===== src/rtl/frame_sequencer.sv =====
// rtl/frame_sequencer.sv - APU frame sequencer: quarter/half-frame step pulses, $4017 register, frame IRQ
module frame_sequencer #(
    parameter int CNT_W    = 15,
    parameter int S1       = 3728,
    parameter int S2       = 7456,
    parameter int S3       = 11185,
    parameter int S4       = 14914,
    parameter int S5       = 18640,
    parameter int WR_DELAY = 2
) (
    input  logic       ACLK1,
    input  logic       RES,
    input  logic       W4017,
    input  logic [7:0] DB,
    input  logic       n_R4015,
    output logic       nLFO1,
    output logic       nLFO2,
    output logic       INT_FRAME,
    output logic       MODE5
);

    localparam int DLY_W = $clog2(WR_DELAY + 1);

    localparam logic [CNT_W-1:0] C_S1 = CNT_W'(S1);
    localparam logic [CNT_W-1:0] C_S2 = CNT_W'(S2);
    localparam logic [CNT_W-1:0] C_S3 = CNT_W'(S3);
    localparam logic [CNT_W-1:0] C_S4 = CNT_W'(S4);
    localparam logic [CNT_W-1:0] C_S5 = CNT_W'(S5);
    localparam logic [DLY_W-1:0] DLY_LOAD = DLY_W'(WR_DELAY);
    localparam logic [DLY_W-1:0] DLY_ONE  = DLY_W'(1);

    logic [CNT_W-1:0] cnt;
    logic             mode5;
    logic             irq_inh;
    logic             irq_flag;
    logic             pend_mode;
    logic [DLY_W-1:0] dly;
    logic             n_lfo1_q;
    logic             n_lfo2_q;

    logic at_last;
    logic quarter;
    logic half;
    logic restart;
    logic irq_set;
    logic unused_db;

    assign unused_db = ^DB[5:0];

    always_comb begin
        at_last = mode5 ? (cnt == C_S5) : (cnt == C_S4);
        half    = (cnt == C_S2) || at_last;
        quarter = (cnt == C_S1) || (cnt == C_S3) || half;
        // A write landing on the final delay cycle reloads the delay instead of restarting.
        restart = (dly == DLY_ONE) && !W4017;
        irq_set = (cnt == C_S4) && !mode5 && !irq_inh && !restart;
    end

    always_ff @(posedge ACLK1 or posedge RES) begin
        if (RES) begin
            cnt   <= '0;
            mode5 <= 1'b0;
        end else if (restart) begin
            cnt   <= '0;
            mode5 <= pend_mode;
        end else if (at_last) begin
            cnt <= '0;
        end else begin
            cnt <= cnt + 1'b1;
        end
    end

    // The restart edge replaces the old-count decode with the immediate 5-step clock.
    always_ff @(posedge ACLK1 or posedge RES) begin
        if (RES) begin
            n_lfo1_q <= 1'b1;
            n_lfo2_q <= 1'b1;
        end else if (restart) begin
            n_lfo1_q <= !pend_mode;
            n_lfo2_q <= !pend_mode;
        end else begin
            n_lfo1_q <= !quarter;
            n_lfo2_q <= !half;
        end
    end

    always_ff @(posedge ACLK1 or posedge RES) begin
        if (RES) begin
            irq_inh   <= 1'b0;
            pend_mode <= 1'b0;
            dly       <= '0;
        end else if (W4017) begin
            irq_inh   <= DB[6];
            pend_mode <= DB[7];
            dly       <= DLY_LOAD;
        end else if (dly != '0) begin
            dly <= dly - 1'b1;
        end
    end

    always_ff @(posedge ACLK1 or posedge RES) begin
        if (RES) begin
            irq_flag <= 1'b0;
        end else if (W4017 && DB[6]) begin
            irq_flag <= 1'b0;
        end else if (irq_set) begin
            irq_flag <= 1'b1;
        end else if (!n_R4015) begin
            irq_flag <= 1'b0;
        end
    end

    assign nLFO1     = n_lfo1_q;
    assign nLFO2     = n_lfo2_q;
    assign INT_FRAME = irq_flag;
    assign MODE5     = mode5;

endmodule


===== config.mk =====
export PLATFORM = ihp-sg13g2
export DESIGN_NAME = frame_sequencer
export DESIGN_NICKNAME = d
export VERILOG_FILES = /design/src/rtl/frame_sequencer.sv
export SDC_FILE = /design/constraint.sdc
export NUM_CORES = 1
export LEC_CHECK = 0
export BUFFER_PORTS_ARGS = -buffer_cell sg13g2_buf_2
export CORE_MARGIN = 35
export CORE_UTILIZATION = 25
export DETAILED_ROUTE_END_ITERATION = 10
export SKIP_LAST_GASP = 1
export SLEW_MARGIN = 20
export SYNTH_ARGS = -nofsm -noshare
export SYNTH_HDL_FRONTEND = slang
export SYNTH_SLANG_ARGS = --single-unit
export TNS_END_PERCENT = 10

===== constraint.sdc =====
create_clock -name ACLK1 -period 1.7 [get_ports ACLK1]
set_clock_uncertainty 0.15 [all_clocks]
set_input_delay 0 -clock ACLK1 [delete_from_list [all_inputs] [get_ports ACLK1]]
set_output_delay 0 -clock ACLK1 [all_outputs]
set_load 0.02 [all_outputs]

==> key figures, run 1 <==
Floorplan
  • Die X-Extent: around 160 um
  • Die Footprint: 26200 um^2
  • Placeable Area: roughly 8000 um^2
  • Chip Height: 162 um
  • Core Rows: 23
  • Tap Count: 0
  • Initial Utilization: around a quarter
  • Ports: 16

Clock network
  • Clock insertion delay at the later pin of the skew report: roughly 190 ps
  • Worst-path clk slew: 40 ps
  • Root buffer cell: buf_4
  • Longest Clk Path Bufs: 2
  • TritonCTS clock tree: built
  • Total CTS buffers: 5
  • Htree depth: 2
  • Clock sink total: 23

Synth
  • #FFs+latches synth: 23
  • Mapped Avg Cell Area: around 18 um^2
  • Largest family of logic cells by synthesized area: simple AND/OR/NAND/NOR gates
  • Synth area leaders: dfrbpq_1 53%, nor2_1 6.2%, xor2_1 5.5%, xnor2_1 4.1%, nand4_1 3.1%
  • Share of the synthesized area in the top cell type: 53.3%
  • Compound-gate portion of the synthesized area: approximately 2.4%
  • Mapped Cells: roughly 120
  • Post-synthesis net count: 130
  • Count leader, synth: dfrbpq_1
  • Synth cell types: 27
  • Simple-gate share of the synthesized area: between 20% and 30%
  • Area leader, netlist: dfrbpq_1
  • Seq/Total Area, Yosys: between 50% and 60%
  • Multiplexer share of the synthesized area: about 2.6%
  • Synth Warn #: 1
  • Main synth FF type: dfrbpq_1
  • Post-Syn Area: 2120 um^2
  • XOR/XNOR Fraction of Synth Area: between 9 and 10%
  • Most frequent cells after synthesis: 23 x dfrbpq_1, 18 x nor2_1, 8 x xor2_1

Global routing
  • First-pass GRT wire length: 5210 um
  • GR Util Metal3: around 3%
  • Vias in the first global route: about 860
  • Initial antenna violation count: 0
  • GRT Total Usage: between 1.5 and 2%
  • Routing usage on Metal2: about 4.2%
  • Metal4 Use GR: 0%
  • Largest net degree at the start of global routing: 9
  • Total congestion overflow: 0
  • Gr busiest metal: Metal2

Run
  • Max cap viols: 0

Hold path
  • Hold path start: dly[0]$_DFFE_PP0P_
  • Worst hold path type: flop to flop
  • Hold EP: dly[0]$_DFFE_PP0P_
  • Hold depth: 1

Critical path
  • Worst path slowest cell: dlygate4sd3_1
  • Critical Path RT: between 1500 and 2000 ps
  • Worst path cell trace: or3_1 > or4_2 > nor4_2 > buf_2 > a22oi_1 > a21oi_1 > dlygate4sd3_1
  • FF-to-FF path depth: 7
  • R2R setup slack: around 47 ps
  • Setup Crit Path Kind: flop to flop
  • Top Family by Delay on Critical Path: simple AND/OR/NAND/NOR gates
  • FF-to-FF Start: cnt[2]$_DFF_PP0_
  • Worst-path fanout max: 5
  • Crit path arrival time: between 1500 and 2000 ps
  • Critical path capture point type: flop
  • Crit path largest cell delay: roughly 380 ps
  • Buffers and inverters on the worst path: 2
  • Critical R2R Capture: INT_FRAME$_DFFE_PP0P_
  • CP startpoint kind: flop

Timing
  • Fmax: slightly above 0.6 GHz
  • Max-fanout violation count: 0
  • Total negative setup slack: 0 ps
  • Fin crit share: a little over nine tenths
  • Hold Vio Cnt, Final: 0
  • Hold Slack: 117 ps
  • Endpoints failing setup: 0
  • Final WS setup: between 40 and 50 ps
  • Final slew viol count: 0
  • Max-slew headroom: around nine tenths
  • Tightest Pin Transition: 232 ps
  • Crit path time final: between 1500 and 2000 ps

Power and ir drop
  • Combinational power share: between 10% and 20%
  • Pwr Total: 1.41 mW
  • Leak: ~360 nW
  • Maximum vdd drop: between 0.0015 and 0.002 V
  • Pint: 1.11 mW
  • PwrDens: 588 nW/um^2
  • NetSw: between 0.3 and 0.4 mW
  • Clock share of power: between 10% and 20%
  • Sequential Power Share: slightly below 70%
  • Sw frac: approximately a fifth

Detailed routing
  • Vias: just under 900
  • Wl on Metal2: roughly 1900 um
  • Routed wl Metal3: 1490 um
  • Residual DRC: 0
  • DRT Pass-1 Iters: 4
  • Total detailed-routing wirelength: 3440 um
  • DR WL Metal4: 96 um
  • Initial DRC count: 37
  • DR vias/cell: about 6.1
  • Routed length per instance: 23.7 um
  • Post-DRT Antenna Nets: 0

Finish
  • Share of cells above drive strength 1: about 18%
  • Area Overhead vs Synth: 13.2%
  • NumNets Final: approximately 160
  • N_diodes: 0
  • Fillers: around 530

Outcome
  • Status: finished clean

Placed design
  • Hpwl dp: approximately 2500 um
  • IO buf count: 9
  • Setup WS pre-CTS: ~270 ps
  • Routability-driven placement congestion ratio: about 0.46
==> state kept, by name, summed over array words and instances (netlist names) <==
register   count
cnt           15
dly            2
INT_FRAME      1
MODE5          1
irq_inh        1
nLFO1          1
nLFO2          1
pend_mode      1
==> worst register-to-register path, stage delays in order (launching register included) <==
cell and delay (ps):
dfrbpq_2 210, or3_1 170, or4_2 210, nor4_2 160, buf_2 130, a22oi_1 70, a21oi_1 60, dlygate4sd3_1 380
==> area by class of cell <==
cell class	count	area [um^2]	share of cell area (%)
Clock buffer	5	72.6	3.03
Clock inverter	1	5.44	0.227
Inverter	7	38.1	1.59
Multi-Input combinational cell	85	905	37.8
Sequential cell	23	1130	47.3
Timing Repair Buffer	24	240	10.0
==> how the worst max path moves through the flow <==
stage,startpoint,cells past startpoint,to
after floorplan,cnt[2]$_DFF_PP0_,6,cnt[4]$_DFF_PP0_
after CTS,cnt[2]$_DFF_PP0_,7,INT_FRAME$_DFFE_PP0P_
after global routing,cnt[3]$_DFF_PP0_,7,INT_FRAME$_DFFE_PP0P_
final,cnt[2]$_DFF_PP0_,7,INT_FRAME$_DFFE_PP0P_
after detailed placement,cnt[2]$_DFF_PP0_,6,cnt[12]$_DFF_PP0_
after global placement,cnt[2]$_DFF_PP0_,6,cnt[12]$_DFF_PP0_
==> power by group through the flow <==
stage	Sequential, mW	Combinational (mW)	Clock, mW
5_1_grt	0.986	0.225	0.249
6_report	0.977	0.207	0.224
4_1_cts	0.968	0.206	0.230
3_3_place_gp	0.979	0.194	0
3_5_place_dp	0.976	0.198	0
2_1_floorplan	0.953	0.171	0
==> through the flow <==
stage / utilization (%) / std cells / instance area, um^2
6_report: 30.0 / 145 / 2400
5_1_grt: 30.0 / 145 / 2400
4_1_cts: 29.7 / 144 / 2370
3_5_place_dp: 27.7 / 133 / 2210
2_1_floorplan: - / 118 / 2120
3_3_place_gp: 27.7 / 133 / 2210
==> repair_timing <==
action | 4_1_cts | 5_1_grt
hold buffers | 5 | 0
setup buffers | 0 | 1
resized for setup | 0 | 6
endpoints found under the hold margin | 8 | 0
endpoints found under the setup margin | 0 | 1
==> cell usage in the layout, fill, tap and decap left out, drive strengths merged <==
master       netlist  routed
nand2              7       7
nor2b              3       3
dlygate4sd3        0       5
nand3b             2       2
or2                1       1
inv                7       8
or3                2       2
o21ai              1       1
a21oi              2       2
xnor2              6       6
a21o               1       1
xor2               8       8
dfrbpq            23      23
nor2              21      21
a22oi              1       1
nor3               6       6
nand4              6       6
nor4               4       4
mux2               3       3
and3               2       2
and2               2       2
nand2b             1       1
or4                1       1
nand3              5       5
buf                3      24
==> cell families (layout without fill, tap and decap cells) <==
group                  count (synthesis)  after routing
XOR/XNOR                              14             14
multiplexers                           3              3
AO/OA/AOI/OAI                          5              5
buffers and inverters                 10             37
flip-flops                            23             23
AND/OR/NAND/NOR                       63             63
==> metal layers <==
metal | share of wire, % | up-vias
Metal1 | - | 471
Metal2 | 54 | 394
Metal3 | 43 | 20
Metal4 | 2.8 | 0
Metal5 | 0 | -
Note: power is estimated with default switching activity, not from simulation.
==> run 2: changes to the inputs <==
ABC_AREA = 1   (was not set)
SLEW_MARGIN = not set   (was 20)
==> run 2 against run 1 <==
Via count increased by 12%. Wire length increased by 3.5%. Design area increased by 2.5%. Worst setup slack improved by 96 ps. Sequential power decreased by 5.6%. Total power decreased by 4.7%. Critical endpoint unchanged. Largest cell class unchanged.
==> key figures, run 2 <==
Clock network
  • TritonCTS clock tree: built
  • CTS Hold Bufs: 6
  • Root buffer cell: buf_4
  • Post-CTS Setup Inserts: 0
  • Longest Clk Path Bufs: 2
  • Total CTS buffers: 5
  • Htree depth: 2
  • Clock insertion delay at the later pin of the skew report: between 150 and 200 ps
  • CTS resizes: 0
  • Clock sink total: 23
  • Worst-path clk slew: approximately 50 ps

Synth
  • Mapped Cells: between 100 and 150
  • Count leader, synth: inv_1
  • Synth area leaders: dfrbpq_1 52%, nor2_1 9.4%, nor3_1 8.0%, inv_1 7.3%, nand4_1 4.5%
  • Area leader, netlist: dfrbpq_1
  • #FFs+latches synth: 23
  • Seq/Total Area, Yosys: 52.1%
  • Share of the synthesized area in the top cell type: a little over half
  • Main synth FF type: dfrbpq_1
  • Post-synthesis net count: 161
  • Synth cell types: 20
  • Most frequent cells after synthesis: 29 x inv_1, 28 x nor2_1, 23 x dfrbpq_1
  • Post-Syn Area: between 2000 and 2500 um^2
  • Mapped Avg Cell Area: 14.5 um^2
  • Synth Warn #: 1

Placed design
  • Hpwl dp: 2780 um
  • Setup WS pre-CTS: ~270 ps
  • IO buf count: 9
  • Routability-driven placement congestion ratio: about 0.47

Timing
  • Fmax: approximately 0.64 GHz
  • Tightest Pin Transition: about 260 ps
  • Fin crit share: 91.6%
  • Final slew viol count: 0
  • Max-fanout violation count: 0
  • Final WS setup: roughly 140 ps
  • Hold Vio Cnt, Final: 0
  • Max-slew headroom: 89.6%
  • RSZ-0062 raised after global routing: no
  • Total negative setup slack: 0 ps
  • Endpoints failing setup: 0
  • Crit path time final: roughly 1600 ps

Detailed routing
  • Wl on Metal2: ~2000 um
  • DR WL Metal4: roughly 70 um
  • DR vias/cell: ~5.6
  • Routed wl Metal3: roughly 1500 um
  • Residual DRC: 0
  • Vias: approximately 990
  • Post-DRT Antenna Nets: 0
  • Total detailed-routing wirelength: 3560 um
  • Routed length per instance: between 20 and 25 um
  • Initial DRC count: just under 50
  • DRT Pass-1 Iters: 4

Power and ir drop
  • Maximum vdd drop: between 0.006 and 0.007 V
  • Leak: 356 nW
  • Pwr Total: 1.34 mW
  • PwrDens: approximately 550 nW/um^2

Floorplan
  • Chip Height: 163 um
  • Initial Utilization: roughly 27%
  • Die Footprint: about 27000 um^2
  • Placeable Area: 8050 um^2
  • Die X-Extent: approximately 160 um
  • Ports: 16
  • Core Rows: 23
  • Tap Count: 0

Finish
  • Most frequent cells in the layout: 30 x inv_1, 28 x nor2_1, 23 x dfrbpq_1, 19 x nor3_1, 12 x nand2_1
  • Top reg by flops: cnt
  • Largest regs: cnt: 15 flops, dly: 2 flops
  • Area Overhead vs Synth: 13.6%
  • N_diodes: 0
  • Largest register FFs: 15
  • Commonest non-fill, non-tap cell in the layout: inv_1
  • Share of cells above drive strength 1: a little over an eighth
  • NumNets Final: approximately 190

Global routing
  • Total congestion overflow: 0
  • Vias in the first global route: around 1100
  • Largest net degree at the start of global routing: 9
  • First-pass GRT wire length: 5870 um
  • Initial antenna violation count: 0
  • GRT Total Usage: 1.98%

Outcome
  • Status: finished clean

Critical path
  • Critical path capture point type: flop
  • Worst-path fanout max: 4
  • CP startpoint kind: flop
  • Crit path arrival time: roughly 1500 ps
  • Setup Crit Path Kind: flop to flop
  • Critical Path RT: 1620 ps

Hold path
  • Worst hold path type: flop to flop

Run
  • Max cap viols: 0
-- run 2: logic make-up (layout without fill, tap and decap cells) --
kind of cell | after synthesis | in the layout | synth area share, %
buf+inv | 30 | 56 | 7.64
compound gates | 6 | 6 | 2.69
mux | 1 | 1 | 0.840
flops | 23 | 23 | 52.1
simple gates | 89 | 89 | 36.7
-- run 2: layout make-up --
| class | count | area [um^2] |
|---|---|---|
| Fill cell | 555 | 5600 |
| Sequential cell | 23 | 1130 |
| Multi-Input combinational cell | 96 | 869 |
| Timing Repair Buffer | 20 | 216 |
| Inverter | 30 | 165 |
| Clock buffer | 5 | 72.6 |
| Clock inverter | 1 | 5.44 |
-- run 2: metal layers --
| metal | up-vias | track usage [%] | share of wire (%) |
|---|---|---|---|
| Metal1 | 555 | - | - |
| Metal3 | 13 | 3.12 | 42 |
| Metal5 | - | 0 | 0 |
| Metal4 | 0 | 0 | 2.0 |
| Metal2 | 420 | 5.00 | 56 |
-- run 2: metrics by stage --
stage          cell area, um^2  std cells  hold WS, ps  util [%]
2_1_floorplan             2160        149        -91.6         -
3_3_place_gp              2280        163         25.9      28.3
3_5_place_dp              2280        163         25.5      28.3
4_1_cts                   2450        175          125      30.5
5_1_grt                   2450        175          137      30.5
6_report                  2450        175          122      30.5
-- run 2: report_power, final --
group	switching [mW]	total, mW	internal [mW]
Clock	0.117	0.228	0.110
Combinational	0.114	0.192	0.0781
Sequential	0.0631	0.922	0.859
-- run 2: final timing paths --
kind                                    start               endpoint  slack, ps  cells past startpoint
hold reg to reg            dly[0]$_DFFE_PP0P_     dly[0]$_DFFE_PP0P_        120                      1
setup reg to reg            cnt[11]$_DFF_PP0_  INT_FRAME$_DFFE_PP0P_        140                      6
min in group asynchronous                 RES       cnt[5]$_DFF_PP0_        280                      3
setup / recovery            cnt[11]$_DFF_PP0_  INT_FRAME$_DFFE_PP0P_        140                      6
max in group asynchronous                 RES        nLFO1$_DFF_PP1_        630                      5
hold / removal             dly[0]$_DFFE_PP0P_     dly[0]$_DFFE_PP0P_        120                      1
-- run 2: worst max-delay path, cell delays in order (launching register included) --
cell	delay, ps
dfrbpq_1	220
nor2b_1	210
nand4_1	120
nor4_1	180
nand3_1	110
a21oi_1	70
dlygate4sd3_1	370
==> run 3: changes to the inputs <==
ABC_AREA = not set   (was 1)
SETUP_SLACK_MARGIN = 0.1   (was not set)
==> run 3 against run 2 <==
First-iteration DRC count down 22%. Register-to-register slack better by 90 ps. Largest power group unchanged. Sequential share of layout area up 1.7 points. Critical endpoint is now cnt[9]$_DFF_PP0_. Cell count down 18%.
==> key figures, run 3 (same netlist as run 1, synthesis figures left out) <==
Critical path
  • Critical path capture point type: flop
  • Setup Crit Path Kind: flop to flop
  • Critical Path RT: 1620 ps
  • CP startpoint kind: flop
  • Worst path slowest cell: dfrbpq_1
  • Most used cell, CP: or3_1
  • Worst path cell trace: or3_1 > or4_2 > nor4_1 > or3_1 > buf_2 > nor2_1
  • Worst-path fanout max: 6
  • Crit path arrival time: 1390 ps
  • Crit path largest cell delay: ~220 ps

Floorplan
  • Die X-Extent: about 160 um
  • Initial Utilization: about a quarter
  • Die Footprint: 26200 um^2
  • Chip Height: between 150 and 200 um
  • Tap Count: 0
  • Placeable Area: between 7000 and 8000 um^2
  • Core Rows: 23
  • Ports: 16

Detailed routing
  • Wl on Metal2: between 1500 and 2000 um
  • DRT Pass-1 Iters: 4
  • Initial DRC count: 38
  • DR WL Metal4: ~110 um
  • Routed wl Metal3: 1450 um
  • Vias: between 800 and 900
  • Residual DRC: 0
  • Top routing layer in use: Metal4
  • DR vias/cell: 6.05
  • Post-DRT Antenna Nets: 0
  • Total detailed-routing wirelength: 3330 um
  • Routed length per instance: ~23 um

Finish
  • Top reg by flops: cnt
  • Area Overhead vs Synth: 11.9%
  • Final std cells w/o fill: around 140
  • Most frequent cells in the layout: 23 x dfrbpq_1, 18 x nor2_1, 10 x buf_2
  • NumNets Final: ~160
  • Largest regs: cnt: 15 flops, dly: 2 flops
  • Share of cells above drive strength 1: 13.9%
  • N_diodes: 0
  • Final Core Density: between 20% and 30%
  • Largest register FFs: 15
  • Commonest non-fill, non-tap cell in the layout: dfrbpq_1

Timing
  • Hold Slack: about 120 ps
  • Max-fanout violation count: 0
  • Tightest Pin Transition: 229 ps
  • Final slew viol count: 0
  • Fmax: 0.684 GHz
  • Crit path time final: 1460 ps
  • Fin crit share: a little under nine tenths
  • RSZ-0062 raised after global routing: no
  • Hold Vio Cnt, Final: 0
  • Endpoints failing setup: 0
  • Total negative setup slack: 0 ps
  • Max-slew headroom: 90.9%

Placed design
  • IO buf count: 9
  • Inst Count DP: between 100 and 150
  • Hpwl dp: approximately 2500 um
  • Routability-driven placement congestion ratio: 0.459

Global routing
  • Total congestion overflow: 0
  • Vias in the first global route: approximately 860
  • GRT Total Usage: under 10%
  • Initial antenna violation count: 0
  • First-pass GRT wire length: just over 5000 um
  • Largest net degree at the start of global routing: 9

Clock network
  • Clock sink total: 23
  • Root buffer cell: buf_4
  • CTS resizes: 0
  • Clock insertion delay at the later pin of the skew report: about 190 ps
  • TritonCTS clock tree: built
  • Longest Clk Path Bufs: 2
  • Htree depth: 2
  • Total CTS buffers: 5
  • Worst-path clk slew: roughly 40 ps
  • Post-CTS Setup Inserts: 0

Power and ir drop
  • Pint: between 1 and 1.5 mW
  • Sequential Power Share: between 60% and 70%
  • Sw frac: between 20% and 30%
  • Combinational power share: around 15%
  • Clock share of power: between 10% and 20%
  • PwrDens: 591 nW/um^2
  • NetSw: 0.298 mW
  • Leak: roughly 360 nW
  • Maximum vdd drop: approximately 0.0015 V

Hold path
  • Worst hold path type: flop to flop

Run
  • Max cap viols: 0

Outcome
  • Status: finished clean
## run 3: cell count changes in the layout (fill, tap and decap cells not counted), sizes merged, moves of 3 or more
cell,change
inv,-23
nor3,-16
nor2,-8
xor2,+8
nand2,-7
xnor2,+6
buf,+4
nand3,-3
nand4,-3
nor4,+3
## run 3: timing repair
| item | in CTS | in global routing |
|---|---|---|
| endpoints found under the setup margin | 0 | 0 |
| hold buffers | 5 | 0 |
| endpoints found under the hold margin | 8 | 0 |
## run 3: stage by stage
step / power, mW / setup slack (ps) / cell area, um^2
floorplan: 1.12 / 421 / 2120
global placement: 1.17 / 260 / 2210
detailed placement: 1.17 / 267 / 2210
CTS: 1.41 / 247 / 2370
global route: 1.45 / 185 / 2370
finish: 1.40 / 238 / 2370
## run 3: area by class of cell
| class | count | area [um^2] |
|---|---|---|
| timing repair buffer | 23 | 230 |
| sequential | 23 | 1130 |
| multi-input combinational | 85 | 894 |
| fill | 527 | 5600 |
| clock inverter | 1 | 5.44 |
| inverter | 7 | 38.1 |
| clock buffer | 5 | 72.6 |
## run 3: path summary, 6_finish.rpt
kind	startpoint	end	slack (ps)	cells after the start
min in group asynchronous	RES	cnt[5]$_DFF_PP0_	330	3
worst min-delay path	dly[0]$_DFFE_PP0P_	dly[0]$_DFFE_PP0P_	120	1
worst max register to register	cnt[2]$_DFF_PP0_	cnt[9]$_DFF_PP0_	240	6
max in group asynchronous	RES	cnt[10]$_DFF_PP0_	770	4
worst min register to register	dly[0]$_DFFE_PP0P_	dly[0]$_DFFE_PP0P_	120	1
worst max-delay path	cnt[2]$_DFF_PP0_	cnt[9]$_DFF_PP0_	240	6
## run 3: critical path, delay by kind of cell, from the launching register on
| kind | cells | cell delay (ps) |
|---|---|---|
| AND/OR/NAND/NOR | 5 | 820 |
| flip-flops | 1 | 220 |
| buffers and inverters | 1 | 160 |
## run 3: power groups by stage
stage | clock network (mW) | registers [mW] | logic, mW
floorplan | 0 | 0.953 | 0.171
global placement | 0 | 0.979 | 0.194
detailed placement | 0 | 0.976 | 0.198
CTS | 0.230 | 0.968 | 0.207
global route | 0.250 | 0.979 | 0.226
finish | 0.224 | 0.969 | 0.206
## run 3: metal layers
| metal | vias up | global-route usage (%) |
|---|---|---|
| Metal5 | - | 0 |
| Metal2 | 381 | 4.12 |
| Metal3 | 19 | 2.99 |
| Metal1 | 471 | - |
| Metal4 | 0 | 0 |
